### src/rtl/rgb_led_pkg.sv
// Shared types and helpers for the multi-LED PWM driver.
// Pure definitions: no latency, no backpressure.
package rgb_led_pkg;

   typedef enum logic [1:0] {
      MODE_OFF     = 2'd0,
      MODE_SOLID   = 2'd1,
      MODE_BLINK   = 2'd2,
      MODE_BREATHE = 2'd3
   } mode_t;

   // Widest duty the scaling helper handles; callers zero-extend into it.
   localparam int SCALE_W = 16;
   localparam int PROD_W  = 2 * SCALE_W;

   function automatic int clog2_min1(input int n);
      return (n <= 2) ? 1 : $clog2(n);
   endfunction

   // (duty * (level + 1)) >> bits: exact duty at level==MAX, zero at level==0.
   function automatic logic [SCALE_W-1:0] breathe_scale(
      input logic [SCALE_W-1:0] duty,
      input logic [SCALE_W-1:0] level,
      input int unsigned        bits
   );
      logic [PROD_W-1:0] prod;
      prod = PROD_W'(duty) * (PROD_W'(level) + PROD_W'(1));
      return SCALE_W'(prod >> bits);
   endfunction

endpackage

### src/rtl/rgb_led_array_channel.sv
// One colour of one LED: picks the effective duty from mode and compares against pwm_cnt.
// Pin registered one cycle after its inputs; no backpressure.
module rgb_pwm_channel
   import rgb_led_pkg::*;
#(
   parameter int PWM_BITS   = 8,
   parameter bit ACTIVE_LOW = 1'b1
) (
   input  logic                clk,
   input  logic                n_rst,
   input  logic [PWM_BITS-1:0] duty,
   input  mode_t               mode,
   input  logic                blink_on,
   input  logic [PWM_BITS-1:0] level,
   input  logic [PWM_BITS-1:0] pwm_cnt,
   output logic                pin
);

   localparam logic OFF_LVL = ACTIVE_LOW;

   logic [PWM_BITS-1:0] eff;
   logic                lit;

   always_comb begin
      eff = '0;
      case (mode)
         MODE_OFF:     eff = '0;
         MODE_SOLID:   eff = duty;
         MODE_BLINK:   eff = blink_on ? duty : '0;
         MODE_BREATHE: eff = PWM_BITS'(breathe_scale(SCALE_W'(duty), SCALE_W'(level), PWM_BITS));
         default:      eff = '0;
      endcase
   end

   assign lit = (pwm_cnt < eff);

   always_ff @(posedge clk or negedge n_rst) begin
      if (!n_rst) begin
         pin <= OFF_LVL;
      end else begin
         pin <= lit ^ OFF_LVL;
      end
   end

endmodule

### src/rtl/rgb_led_array.sv
// Drives NUM_LEDS RGB LEDs from double-buffered per-LED config, swapped in at PWM frame boundaries.
// Pins lag counters/config by one cycle; writes are always accepted (no backpressure).
module rgb_led_array
   import rgb_led_pkg::*;
#(
   parameter int NUM_LEDS     = 1,
   parameter int PWM_BITS     = 8,
   parameter int BLINK_PERIOD = 27000000,
   parameter int BREATHE_STEP = 105000,
   parameter bit ACTIVE_LOW   = 1'b1,
   parameter int IDX_W        = clog2_min1(NUM_LEDS)
) (
   input  logic                  clk,
   input  logic                  n_rst,
   input  logic                  cfg_we,
   input  logic [IDX_W-1:0]      cfg_idx,
   input  logic [3*PWM_BITS-1:0] cfg_rgb,
   input  logic [1:0]            cfg_mode,
   output logic [NUM_LEDS-1:0]   led_r,
   output logic [NUM_LEDS-1:0]   led_g,
   output logic [NUM_LEDS-1:0]   led_b,
   output logic                  frame_start
);

   localparam int BLINK_W = clog2_min1(BLINK_PERIOD);
   localparam int STEP_W  = clog2_min1(BREATHE_STEP);

   localparam logic [PWM_BITS-1:0] PWM_LAST   = PWM_BITS'((1 << PWM_BITS) - 2);
   localparam logic [PWM_BITS-1:0] LVL_MAX    = '1;
   localparam logic [BLINK_W-1:0]  BLINK_LAST = BLINK_W'(BLINK_PERIOD - 1);
   localparam logic [BLINK_W-1:0]  BLINK_HALF = BLINK_W'(BLINK_PERIOD / 2);
   localparam logic [STEP_W-1:0]   STEP_LAST  = STEP_W'(BREATHE_STEP - 1);

   logic [PWM_BITS-1:0] pwm_cnt;
   logic [BLINK_W-1:0]  blink_cnt;
   logic [STEP_W-1:0]   step_cnt;
   logic [PWM_BITS-1:0] level;
   logic                level_up;
   logic                boundary;
   logic                blink_on;
   logic                wr_ok;

   logic [3*PWM_BITS-1:0] pend_rgb [NUM_LEDS];
   mode_t                 pend_mode[NUM_LEDS];
   logic [3*PWM_BITS-1:0] act_rgb  [NUM_LEDS];
   mode_t                 act_mode [NUM_LEDS];

   assign boundary = (pwm_cnt == PWM_LAST);
   assign blink_on = (blink_cnt < BLINK_HALF);
   assign wr_ok    = cfg_we && (int'(cfg_idx) < NUM_LEDS);

   always_ff @(posedge clk or negedge n_rst) begin
      if (!n_rst) begin
         pwm_cnt     <= '0;
         blink_cnt   <= '0;
         step_cnt    <= '0;
         level       <= '0;
         level_up    <= 1'b1;
         frame_start <= 1'b0;
      end else begin
         pwm_cnt     <= boundary ? '0 : pwm_cnt + PWM_BITS'(1);
         blink_cnt   <= (blink_cnt == BLINK_LAST) ? '0 : blink_cnt + BLINK_W'(1);
         frame_start <= boundary;
         if (step_cnt == STEP_LAST) begin
            step_cnt <= '0;
            // Endpoints are visited once, then the ramp turns around.
            if (level_up) begin
               if (level == LVL_MAX) begin
                  level    <= level - PWM_BITS'(1);
                  level_up <= 1'b0;
               end else begin
                  level <= level + PWM_BITS'(1);
               end
            end else begin
               if (level == '0) begin
                  level    <= level + PWM_BITS'(1);
                  level_up <= 1'b1;
               end else begin
                  level <= level - PWM_BITS'(1);
               end
            end
         end else begin
            step_cnt <= step_cnt + STEP_W'(1);
         end
      end
   end

   // A write landing on the boundary cycle goes straight into the active bank.
   always_ff @(posedge clk or negedge n_rst) begin
      if (!n_rst) begin
         for (int i = 0; i < NUM_LEDS; i++) begin
            pend_rgb[i]  <= '0;
            pend_mode[i] <= MODE_OFF;
            act_rgb[i]   <= '0;
            act_mode[i]  <= MODE_OFF;
         end
      end else begin
         for (int i = 0; i < NUM_LEDS; i++) begin
            if (wr_ok && (int'(cfg_idx) == i)) begin
               pend_rgb[i]  <= cfg_rgb;
               pend_mode[i] <= mode_t'(cfg_mode);
            end
            if (boundary) begin
               if (wr_ok && (int'(cfg_idx) == i)) begin
                  act_rgb[i]  <= cfg_rgb;
                  act_mode[i] <= mode_t'(cfg_mode);
               end else begin
                  act_rgb[i]  <= pend_rgb[i];
                  act_mode[i] <= pend_mode[i];
               end
            end
         end
      end
   end

   for (genvar i = 0; i < NUM_LEDS; i++) begin : g_led
      rgb_pwm_channel #(.PWM_BITS(PWM_BITS), .ACTIVE_LOW(ACTIVE_LOW)) u_r (
         .clk      (clk),
         .n_rst    (n_rst),
         .duty     (act_rgb[i][3*PWM_BITS-1:2*PWM_BITS]),
         .mode     (act_mode[i]),
         .blink_on (blink_on),
         .level    (level),
         .pwm_cnt  (pwm_cnt),
         .pin      (led_r[i])
      );
      rgb_pwm_channel #(.PWM_BITS(PWM_BITS), .ACTIVE_LOW(ACTIVE_LOW)) u_g (
         .clk      (clk),
         .n_rst    (n_rst),
         .duty     (act_rgb[i][2*PWM_BITS-1:PWM_BITS]),
         .mode     (act_mode[i]),
         .blink_on (blink_on),
         .level    (level),
         .pwm_cnt  (pwm_cnt),
         .pin      (led_g[i])
      );
      rgb_pwm_channel #(.PWM_BITS(PWM_BITS), .ACTIVE_LOW(ACTIVE_LOW)) u_b (
         .clk      (clk),
         .n_rst    (n_rst),
         .duty     (act_rgb[i][PWM_BITS-1:0]),
         .mode     (act_mode[i]),
         .blink_on (blink_on),
         .level    (level),
         .pwm_cnt  (pwm_cnt),
         .pin      (led_b[i])
      );
   end

endmodule

### config.mk
export PLATFORM = ihp-sg13g2
export DESIGN_NAME = rgb_led_array
export DESIGN_NICKNAME = d
export VERILOG_FILES = /design/src/rtl/rgb_led_pkg.sv /design/src/rtl/rgb_led_array_channel.sv /design/src/rtl/rgb_led_array.sv
export SDC_FILE = /design/constraint.sdc
export NUM_CORES = 1
export LEC_CHECK = 0
export BUFFER_PORTS_ARGS = -buffer_cell sg13g2_buf_2
export CORE_UTILIZATION = 55
export CTS_CLUSTER_DIAMETER = 40
export DETAILED_ROUTE_END_ITERATION = 6
export GPL_TIMING_DRIVEN = 0
export PLACE_DENSITY = 0.72
export SLEW_MARGIN = 20
export SYNTH_ARGS = -nofsm -noshare
export SYNTH_HDL_FRONTEND = slang
export SYNTH_SLANG_ARGS = --single-unit
### constraint.sdc
create_clock -name clk -period 3.85 [get_ports clk]
set_input_delay 0.385 -clock clk [delete_from_list [all_inputs] [get_ports clk]]
set_output_delay 0.385 -clock clk [all_outputs]
set_load 0.01 [all_outputs]
-- Yosys cells after proc, flatten, opt, wreduce, memory -nomap -nowiden
Cells that the tools add are included.
- bits in registers: 115
- bits of input ports: 30
- output and inout bits: 4
- word-level logic and storage cells: 59
- $add $sub $neg: 6
- multiply operators: 3
- magnitude comparators: 5
- eq/ne operators: 7
- mux-type cells: 17
- bitwise gates (word level): 4
- reduce and logical (&&, ||, !) cells: 4
- operator list (kind ; number):
    multiplier 8 x 32 -> 16 bit ; 3
    case mux 8 bit (4 select lines) ; 3
    2-to-1 mux 8 bit ; 7
    adder 25 x 1 -> 25 bit, second input constant ; 1
    == test 25 bit, second input constant ; 1
    < comparator 25 x 24 -> 1 bit, second input constant ; 1
    2-to-1 mux 25 bit ; 1
    < comparator 8 bit ; 3
    2-to-1 mux 24 bit ; 1
    adder 17 x 1 -> 17 bit, second input constant ; 1
    == test 17 bit, second input constant ; 1
    2-to-1 mux 17 bit ; 1
    adder 8 x 1 -> 8 bit, second input constant ; 2
    == test 8 bit, second input constant ; 2
    adder 8 x 1 -> 9 bit, second input constant ; 1
    logical NOT 8 bit ; 1
    subtractor 8 x 1 -> 8 bit, second input constant ; 1
    == test 2 bit, second input constant ; 2
    NOT 1 bit ; 4
    2-to-1 mux 1 bit ; 3
    == test 2 x 1 -> 1 bit, second input constant ; 1
    logical AND 1 bit ; 2
    logical NOT 2 bit ; 1
    2-to-1 mux 2 bit ; 1
    < comparator 1 bit, second input constant ; 1

-- Longest topological paths before layout
Gate-level depths: netlist of the first run.
- depth after elaboration: 5
- depth in mapped cells: 31
- depth with buffers taken out: 22

-- Modules after synthesis
From an unflattened synthesis of the first run, not the netlist that was laid out.
- cell total of the unflattened synthesis: 2866
- area total of the unflattened synthesis: 34344.6 um^2
- by module, submodules not included (module ; instances ; cells each ; area an instance (um^2) ; seq. area each (um^2)):
    rgb_pwm_channel ; 3 ; 801 ; 8310.5 ; 49.0
    rgb_led_array ; 1 ; 463 ; 9413.0 ; 5486.7

-- Worst setup path after synthesis of the first run
No wires, ideal clock.
- kind: register -> register
- from: reg level[0]
- to: reg g_led[0].u_b.pin
- library setup time: 0.120 ns
- arrival: 3.259 ns
- data required time: 3.730 ns
- path slack: 0.471 ns
- stages on the path, launching flop included: 30
- path buffers: 8
- period minus slack after synthesis: 3.379 ns
- path through: dfrbpq_1 > buf_16 > and4_1 > buf_8 > xnor2_1 > a221oi_1 > or3_1 > buf_2 > a21o_1 > buf_2 > a221oi_1 > or4_1 > buf_2 > a22oi_1 > or4_1 > a221oi_1 > buf_4 > o21ai_1 > a21o_1 > buf_2 > nand3_1 > buf_2 > a21oi_1 > o21ai_1 > a22oi_1 > xor2_1 > a221oi_1 > a22oi_1 > o21ai_1 > nor2_1
- cells in the longest elaborated chain, start to end: 5
- RTL lines (element ; RTL line ; text):
    start, declared ; rgb_led_array.sv:37 ; logic [PWM_BITS-1:0] level;
    start signal, assigned ; rgb_led_array.sv:69 ; level <= level - PWM_BITS'(1);
    start signal, assigned ; rgb_led_array.sv:72 ; level <= level + PWM_BITS'(1);
    start signal, assigned ; rgb_led_array.sv:76 ; level <= level + PWM_BITS'(1);
    adder 8 x 1 -> 9 bit ; rgb_led_pkg.sv:27 ; prod = PROD_W'(duty) * (PROD_W'(level) + PROD_W'(1));
    multiplier 8 x 32 -> 16 bit ; rgb_led_pkg.sv:27 ;
    case mux 8 bit (4 select lines) ; rgb_led_array_channel.sv:26 ; case (mode)
    < comparator 8 bit ; rgb_led_array_channel.sv:35 ; assign lit = (pwm_cnt < eff);
    NOT 1 bit (no source line) ; - ;
    end signal, assigned ; rgb_led_array_channel.sv:41 ; pin <= lit ^ OFF_LVL;
    end, declared ; rgb_led_array_channel.sv:16 ; output logic pin
Every way passes these cells.
A chain may end at the register's enable or synchronous reset.

-- Worst setup path in the final report of the first run
- from: reg level[3]
- to: reg g_led[0].u_r.pin
- cells in the longest elaborated chain, start to end: 5
- RTL lines (element ; RTL line):
    adder 8 x 1 -> 9 bit ; rgb_led_pkg.sv:27
    multiplier 8 x 32 -> 16 bit ; rgb_led_pkg.sv:27
    case mux 8 bit (4 select lines) ; rgb_led_array_channel.sv:26
    < comparator 8 bit ; rgb_led_array_channel.sv:35
    NOT 1 bit (no source line) ; -
    end signal, assigned ; rgb_led_array_channel.sv:41
    end, declared ; rgb_led_array_channel.sv:16
Every way passes these cells.

==> impl_metrics.env, run 1 <==
export IMPL_critPathMaxFanout=7
export IMPL_drv_fanout=1
export IMPL_end_kind="register"
export IMPL_p_leak_nw=1320
export IMPL_grtUsagemetal4_pct=3.71
export IMPL_arrival_ns=4.25
export IMPL_core_region_area_sq_mm=0.0536
export IMPL_total_power_mw=3.73
export IMPL_crit_required_ns=4.09
export IMPL_yosysMostFrequentCell="nand2_1"
export IMPL_hp_class="in2reg"
export IMPL_whs_ns=0.191
export IMPL_vias=21628
export IMPL_dp_hpwl_mm=74.6
export IMPL_finalSetupTns_ns=-0.354
export IMPL_grt_pass1_vias=19238
export IMPL_ys_warn_count=1
export IMPL_syn_num_nets=2589
export IMPL_slowest_stage="xor2_1"
export IMPL_io_buffers=33
export IMPL_first_pass_iters=5
export IMPL_rsz0062_at_grt="yes"
export IMPL_start_util_pct=55.7
export IMPL_setup_slack_ns=-0.153
export IMPL_cts_tree="built"
export IMPL_grt_busiest_layer="Metal2"
export IMPL_yosysSeqAreaShare_pct=18.9
export IMPL_fmaxAchievable_mhz=250
export IMPL_dieArea_sq_mm=0.0718
export IMPL_ys_top_cells_by_count="292 x nand2_1, 280 x o21ai_1, 209 x nor2_1, 206 x a21oi_1, 188 x buf_1"
export IMPL_criticalPathCategory="reg2reg"
export IMPL_die_y_microns=268
export IMPL_place_ws_ns=-1.31
export IMPL_worst_slew_pin_slew_ns=0.410
export IMPL_htreeDepth=5
export IMPL_peakVddDrop_uv=6400
export IMPL_grt_overflow_total=0
export IMPL_final_nets=3047
export IMPL_violations="fanout limit, setup timing"
export IMPL_grt_max_degree=17
export IMPL_hold_violations=0
export IMPL_cts_made_buffers=49
export IMPL_cts_buffer_depth=3
export IMPL_vias_per_cell=7.14
export IMPL_start_kind="register"
export IMPL_dpl_instance_area_sq_mm=0.0315
export IMPL_diodes=0
export IMPL_ant_nets=0
export IMPL_design_area_sq_mm=0.0365
export IMPL_grt_metal2_usage_pct=40.4
export IMPL_syn_cell_area_sq_mm=0.0298
export IMPL_ff2ff_setup_slack_ns=-0.15
export IMPL_drt_iter0_drc=2241
export IMPL_drive_above_1_share_pct=14.0
export IMPL_clock_skew_ns=0.0404
export IMPL_post_drt_wl_per_cell_microns=31.9
export IMPL_clk_latency_ns=0.40
export IMPL_die_x_microns=268
export IMPL_finalCritPeriodShare_pct=104
export IMPL_outcome="finished with violations"
export IMPL_cp_slowest_stage_delay_ns=0.25
export IMPL_setup_viol=3
export IMPL_grt_pass1_wl_mm=141
export IMPL_crit_top_cell="o21ai_1"
export IMPL_gp_congestion=0.526
export IMPL_ys_types=40
export IMPL_wl_mm=96.5
export IMPL_cts_sinks=115
export IMPL_synth_top_area_share_pct=18.9
export IMPL_antenna_found_initial=0
export IMPL_rows=61
export IMPL_cts_root_buf="buf_8"
export IMPL_postSynthCellCount=2559
export IMPL_p_per_area_mw_per_mm2=102
export IMPL_period_needed_ns=4.00
export IMPL_synth_area_leaders="dfrbpq_1 19%, o21ai_1 8.5%, xnor2_1 7.4%, nand2_1 7.1%, a21oi_1 6.3%"
export IMPL_synth_seq_cells=115
export IMPL_synth_area_per_cell_sq_um=11.7
export IMPL_holdBufCountCts=0
export IMPL_drc=0
export IMPL_tap_cells=0
export IMPL_path_clk_slew_ns=0.03
export IMPL_grt_use_metal3_pct=25.3
export IMPL_yosys_most_used_dff="dfrbpq_1"
export IMPL_synth_top_area_cell="dfrbpq_1"
export IMPL_relSlewSlack_pct=83.7
export IMPL_maxSlewViolCount=0
export IMPL_track_usage_pct=17.0
export IMPL_syn2layout_area_growth_pct=22.2
export IMPL_maxCapViolations=0
export IMPL_ios=34
[area by class of cell]
cell class	instances	area [sq um]
Buffer	317	3450
Multi-Input combinational cell	2031	20900
Clock buffer	49	1500
Timing Repair Buffer	417	4430
Fill cell	2772	17100
Sequential cell	115	5640
Inverter	86	477
Clock inverter	13	70.8
[through the flow]
| step | std cells | util [%] |
|---|---|---|
| after floorplan | 2559 | - |
| after global placement | 2592 | 56.3 |
| after detailed placement | 2774 | 58.7 |
| after CTS | 2959 | 65.9 |
| after global routing | 3028 | 68.1 |
| final | 3028 | 68.1 |
[path summary, 6_finish.rpt]
path / startpoint / end / depth (start not counted)
setup / recovery: level[3] / g_led[0].u_r.pin / 31
hold / removal: cfg_rgb[4] / pend_rgb[4] / 2
setup reg to reg: level[3] / g_led[0].u_r.pin / 31
hold reg to reg: blink_cnt[3] / blink_cnt[3] / 1
max in group asynchronous: n_rst / step_cnt[4] / 6
min in group asynchronous: n_rst / pwm_cnt[3] / 2
[worst max-delay path: cells and delay by family, from the launching register on]
family | cells | cell delay [ns]
flip-flops | 1 | 0.19
AND/OR/NAND/NOR | 5 | 0.59
XOR/XNOR | 5 | 0.82
AO/OA/AOI/OAI | 11 | 1.31
buffers and inverters | 10 | 0.94
[placed cells by master, fill, tap and decap left out, types with 9 or more instances in the layout]
cell type,netlist,layout
a21oi_1,206,181
xnor2_1,153,153
a22oi_1,91,91
or2_1,45,45
nor2b_1,28,28
buf_16,2,42
and3_1,32,31
nor3_1,61,50
nor2_1,209,194
a221oi_1,53,53
nand2b_1,54,53
buf_4,27,42
dfrbpq_1,115,112
a21o_1,73,73
or4_1,9,9
and4_1,11,11
buf_2,86,151
o21ai_1,280,280
buf_8,24,93
nand2_2,7,16
nor3_2,3,14
and2_1,64,63
a21oi_2,6,31
or3_1,19,19
mux2_1,57,57
buf_1,188,455
nor2_2,2,17
nor4_1,21,17
xor2_1,73,73
inv_1,84,96
nand3_1,124,124
nand2_1,292,283
nand3b_1,16,16
nand4_1,37,37
[timing repair]
action                     CTS  global route
pin swaps                  131           145
gates resized for setup    240            79
setup endpoints to repair    3             3
gates cloned                 0             0
setup buffers              129            77
[report_power, final]
group          internal (mW)  switching (mW)
sequential              1.66         0.00978
clock                   1.24           0.544
combinational          0.100           0.170
total                   3.00           0.724
[layer usage]
layer / wire length, microns / vias to the layer above
Metal1: - / 9755
Metal2: 40200 / 9719
Metal3: 39200 / 1997
Metal4: 15700 / 157
Metal5: 1380 / -
[registers in the layout (all words and copies together) (netlist names), 2 cells and up]
signal     flops
step_cnt      17
pend_mode      2
pend_rgb      24
pwm_cnt        8
blink_cnt     25
level          8
act_mode       2
act_rgb       24
[kinds of logic after synthesis]
family	Yosys count	synth area share (%)
compound gates	709	24.1
xor+xnor	226	11.0
buf+inv	413	12.3
flops	115	18.9
mux	57	3.47
simple gates	1039	30.3
No activity file was read; power rests on OpenSTA's default activity.
==> inputs of run 2 (changes only) <==
--- a/config.mk
+++ b/config.mk
@@ -10,2 +10,3 @@
 export CTS_CLUSTER_DIAMETER = 40
+export CTS_CLUSTER_SIZE = 8
 export DETAILED_ROUTE_END_ITERATION = 6
==> constraint.sdc (replaced) <==
create_clock -name clk -period 3.85 [get_ports clk]
set_input_delay 0 -clock clk [delete_from_list [all_inputs] [get_ports clk]]
set_output_delay 0 -clock clk [all_outputs]
set_load 0.1 [all_outputs]
==> run 2 against run 1 <==
Net effect:
- the run still ends with fanout limit, setup timing unresolved
- flip-flop and latch count did not move
- utilization rose by 0.73 points
- global-route usage rose by 0.18 points
- power rose by 0.60%
- clock skew fell by 0.020 ns
- cell count rose by 1.1%
- die area did not move
- sequential power barely moved
- first-iteration DRC count rose by 6.9%
==> impl_metrics.env, run 2 (same netlist as run 1, synthesis figures left out) <==
export IMPL_end_kind="register"
export IMPL_htreeDepth=5
export IMPL_start_kind="register"
export IMPL_arrival_ns=4.21
export IMPL_grt_overflow_total=0
export IMPL_core_region_area_sq_mm=0.0536
export IMPL_syn2layout_area_growth_pct=23.5
export IMPL_violations="fanout limit, setup timing"
export IMPL_die_y_microns=268
export IMPL_period_needed_ns=3.96
export IMPL_relSlewSlack_pct=83.9
export IMPL_crit_top_cell="xnor2_1"
export IMPL_post_drt_wl_per_cell_microns=31.8
export IMPL_cp_slowest_stage_delay_ns=0.23
export IMPL_setup_viol=3
export IMPL_gp_congestion=0.526
export IMPL_dpl_instance_area_sq_mm=0.0315
export IMPL_grt_max_degree=17
export IMPL_criticalPathCategory="reg2reg"
export IMPL_finalCritPeriodShare_pct=103
export IMPL_finalSetupTns_ns=-0.266
export IMPL_final_cell_mix="458 x buf_1, 281 x nand2_1, 280 x o21ai_1"
export IMPL_drc=0
export IMPL_maxCapViolations=0
export IMPL_fillCellCount=2725
export IMPL_p_leak_nw=1310
export IMPL_die_x_microns=268
export IMPL_total_power_mw=3.75
export IMPL_tap_cells=0
export IMPL_design_area_sq_mm=0.0368
export IMPL_io_buffers=33
export IMPL_hold_violations=0
export IMPL_final_nets=3081
export IMPL_slowest_stage="or4_1"
export IMPL_drive_above_1_share_pct=14.2
export IMPL_ios=34
export IMPL_first_pass_iters=5
export IMPL_crit_required_ns=4.10
export IMPL_dieArea_sq_mm=0.0718
export IMPL_start_util_pct=55.7
export IMPL_cts_buffer_depth=3
export IMPL_track_usage_pct=17.1
export IMPL_rows=61
export IMPL_cts_root_buf="buf_8"
export IMPL_rsz0062_at_grt="yes"
export IMPL_setup_slack_ns=-0.107
export IMPL_path_buf_inv=6
export IMPL_antenna_found_initial=0
export IMPL_dp_hpwl_mm=74.6
export IMPL_outcome="finished with violations"
export IMPL_cts_made_buffers=49
export IMPL_wl_mm=97.5
export IMPL_grt_pass1_wl_mm=142
export IMPL_peakVddDrop_uv=3220
export IMPL_diodes=0
export IMPL_final_util_pct=68.8
export IMPL_whs_ns=0.0597
export IMPL_clock_skew_ns=0.0206
export IMPL_drt_iter0_drc=2396
export IMPL_critPathMaxFanout=8
export IMPL_cts_sinks=115
export IMPL_vias=21788
export IMPL_critPathTopFamily="XOR/XNOR gates"
export IMPL_cts_tree="built"
export IMPL_drv_fanout=1
export IMPL_fmaxAchievable_mhz=253
export IMPL_grt_pass1_vias=19388
export IMPL_p_per_area_mw_per_mm2=102
export IMPL_clk_latency_ns=0.39
export IMPL_hp_class="in2async"
export IMPL_ant_nets=0
export IMPL_worst_slew_pin_slew_ns=0.405
export IMPL_final_common_cell="buf_1"
export IMPL_maxSlewViolCount=0
export IMPL_top_regs="blink_cnt (25), act_rgb (24), pend_rgb (24)"
export IMPL_largest_register_ffs=25
export IMPL_vias_per_cell=7.12
export IMPL_path_clk_slew_ns=0.03
export IMPL_regMostFlops="blink_cnt"
run 2: where the power goes:
group	total [mW]	internal, mW	switching, mW
logic	0.292	0.114	0.178
registers	1.67	1.66	0.0104
clock network	1.79	1.24	0.546
total	3.75	3.02	0.734
run 2: layout make-up:
type                       instances  area [sq um]  share of cell area (%)
multi-input combinational       2031         20900                    56.8
sequential                       115          5640                    15.3
timing repair buffer             452          4850                    13.2
buffer                           316          3390                    9.20
clock buffer                      49          1500                    4.08
inverter                          86           479                    1.30
clock inverter                    13          70.8                   0.192
run 2: routing by layer:
metal,wire length [microns],part of all wire [%],global-route usage (%),up-vias
Metal5,1650,1.7,0.219,-
Metal4,15900,16,4.10,180
Metal3,39200,40,25.6,2006
Metal2,40800,42,40.6,9770
Metal1,-,-,-,9832
run 2: path summary, 6_finish.rpt:
kind                              start          endpoint  slack [ns]  cells after the start
setup / recovery               level[3]  g_led[0].u_r.pin       -0.11                     27
min in group clk                cfg_idx       pend_rgb[4]        0.09                      4
setup reg to reg               level[3]  g_led[0].u_r.pin       -0.11                     27
max in group asynchronous         n_rst       step_cnt[4]        2.77                      6
hold / removal                    n_rst        pwm_cnt[3]        0.06                      2
hold reg to reg            blink_cnt[2]      blink_cnt[2]        0.28                      1
run 2: stage by stage:
step | setup slack [ns] | cells
floorplan | 0.471 | 2559
global placement | -0.144 | 2592
detailed placement | -1.31 | 2774
CTS | -0.0386 | 2985
global route | -0.368 | 3062
finish | -0.107 | 3062
run 2: repair_timing:
action | 4_1_cts | 5_1_grt
setup buffers | 129 | 83
resized for setup | 240 | 77
endpoints found under the setup margin | 3 | 3
pin swaps | 131 | 126
hold buffers | 26 | 0
gates cloned | 0 | 0
endpoints found under the hold margin | 52 | 0
==> inputs of run 3 (changes only) <==
clock period = 4.1 ns   (was 3.85 ns; I/O delays follow)
==> run 3 against run 2 <==
Net effect:
- the flow finishes with violations (fanout limit)
- sequential share of layout area up 0.35 points
- largest cell class unchanged
- routed wire length down 0.61%
- maximum frequency down 2.1%
- die area unchanged
- clock-buffer cell count unchanged
- clock power down 6%
- hold slack about the same
- first-iteration DRC count down 1.1%
- critical path depth up 3
- cell area down 2.3%
- register-to-register slack better by 0.17 ns
- critical endpoint unchanged
- clock skew down 0.0053 ns
==> impl_metrics.env, run 3 (same netlist as run 1, synthesis figures left out) <==
export IMPL_clk_latency_ns=0.39
export IMPL_peakVddDrop_uv=6680
export IMPL_cp_slowest_stage_delay_ns=0.27
export IMPL_tap_cells=0
export IMPL_rsz0062_at_grt="yes"
export IMPL_drc=0
export IMPL_maxCapViolations=0
export IMPL_dp_hpwl_mm=74.6
export IMPL_die_x_microns=268
export IMPL_cts_made_buffers=49
export IMPL_worst_slew_pin_slew_ns=0.402
export IMPL_regMostFlops="blink_cnt"
export IMPL_fin_cells=2987
export IMPL_cts_buffer_depth=3
export IMPL_crit_top_cell="buf_16"
export IMPL_crit_required_ns=4.35
export IMPL_hp_class="in2async"
export IMPL_post_drt_wl_per_cell_microns=32.4
export IMPL_p_per_area_mw_per_mm2=97.7
export IMPL_relSlewSlack_pct=84.0
export IMPL_crit_reg2reg_launch="level[0]"
export IMPL_violations="fanout limit"
export IMPL_grt_pass1_wl_mm=139
export IMPL_first_pass_iters=5
export IMPL_core_region_area_sq_mm=0.0536
export IMPL_start_kind="register"
export IMPL_grt_max_degree=17
export IMPL_slowest_stage="buf_1"
export IMPL_grt_pass1_vias=19011
export IMPL_p_leak_nw=1340
export IMPL_reg2reg_depth=30
export IMPL_vias=21519
export IMPL_fmaxAchievable_mhz=248
export IMPL_htreeDepth=5
export IMPL_criticalPathCategory="reg2reg"
export IMPL_dp_cells=2774
export IMPL_drv_fanout=1
export IMPL_maxSlewViolCount=0
export IMPL_setup_worst_path_start="level[0]"
export IMPL_period_needed_ns=4.04
export IMPL_ant_nets=0
export IMPL_finalCritPeriodShare_pct=98.5
export IMPL_ios=34
export IMPL_path_clk_slew_ns=0.03
export IMPL_syn2layout_area_growth_pct=20.7
export IMPL_cts_sinks=115
export IMPL_cts_tree="built"
export IMPL_end_kind="register"
export IMPL_drt_iter0_drc=2369
export IMPL_io_buffers=33
export IMPL_largest_register_ffs=25
export IMPL_antenna_found_initial=0
export IMPL_gp_congestion=0.526
export IMPL_outcome="finished with violations"
export IMPL_dieArea_sq_mm=0.0718
export IMPL_drive_above_1_share_pct=13.3
export IMPL_arrival_ns=4.29
export IMPL_start_util_pct=55.7
export IMPL_vias_per_cell=7.20
export IMPL_final_util_pct=67.2
export IMPL_cts_root_buf="buf_8"
export IMPL_final_cell_mix="403 x buf_1, 283 x nand2_1, 280 x o21ai_1"
export IMPL_clock_skew_ns=0.0153
export IMPL_rows=61
export IMPL_die_y_microns=268
export IMPL_track_usage_pct=16.7
export IMPL_setup_viol=0
export IMPL_grt_overflow_total=0
export IMPL_diodes=0
export IMPL_final_common_cell="buf_1"
export IMPL_setup_slack_ns=0.0601
export IMPL_place_ws_ns=-1.06
export IMPL_top_regs="blink_cnt (25), act_rgb (24), pend_rgb (24)"
export IMPL_final_nets=3006
export IMPL_wl_mm=96.9
export IMPL_critPathMaxFanout=8
export IMPL_hold_violations=0
-- run 3: cell types whose count changed in the layout (fill, tap and decap cells not counted), moves of 3 or more --
cell	change
a21oi_2	-11
nor3_1	+3
buf_8	-9
nor3_2	-3
nor2_1	+3
buf_2	-12
nor2_2	-3
buf_1	-55
a21oi_1	+11
-- run 3: what timing repair did --
action | 4_1_cts | 5_1_grt
pin swaps | 51 | 125
resized for setup | 123 | 148
setup endpoints to repair | 3 | 3
hold buffers | 26 | 0
hold endpoints to repair | 52 | 0
setup buffers | 40 | 91
-- run 3: path summary, 6_finish.rpt --
check / endpoint / slack [ns]
setup / recovery: g_led[0].u_r.pin / 0.06
hold / removal: pwm_cnt[3] / 0.06
setup reg to reg: g_led[0].u_r.pin / 0.06
hold reg to reg: blink_cnt[2] / 0.28
max in group asynchronous: pend_rgb[20] / 3.02
min in group clk: pend_rgb[4] / 0.15
-- run 3: metrics by stage --
stage	power, mW	hold slack (ns)	TNS, ns	cell area (sq um)
2_1_floorplan	1.71	0.0970	0	29800
3_3_place_gp	1.79	0.204	0	30100
4_1_cts	3.51	0.0311	0	34200
3_5_place_dp	1.81	0.207	-2.89	31500
5_1_grt	3.61	0.0816	-0.562	36000
6_report	3.52	0.0601	0	36000
-- run 3: layer usage --
layer | track usage (%) | up-vias | wire (microns)
Metal3 | 25.1 | 1977 | 39000
Metal5 | 0.367 | - | 1660
Metal4 | 3.81 | 157 | 15400
Metal2 | 39.6 | 9715 | 40800
Metal1 | - | 9670 | -
-- run 3: where the power goes --
group | internal, mW | total (mW) | switching [mW]
Clock | 1.17 | 1.68 | 0.514
Sequential | 1.56 | 1.57 | 0.0101
Combinational | 0.103 | 0.268 | 0.165
-- run 3: worst max-delay path: cells and delay by family (launching register included) --
| kind | cells | cell delay, ns |
|---|---|---|
| compound gates | 12 | 1.64 |
| xor+xnor | 3 | 0.50 |
| buf+inv | 10 | 1.06 |
| flops | 1 | 0.20 |
| simple gates | 5 | 0.51 |
-- run 3: layout make-up --
cell class	count	area, sq um
fillers	2804	17600
inverters	86	479
clock inverters	13	70.8
flip-flops and latches	115	5640
plain buffers	321	3440
clock buffers	49	1500
multi-input cells	2031	20800
repair buffers	372	4060
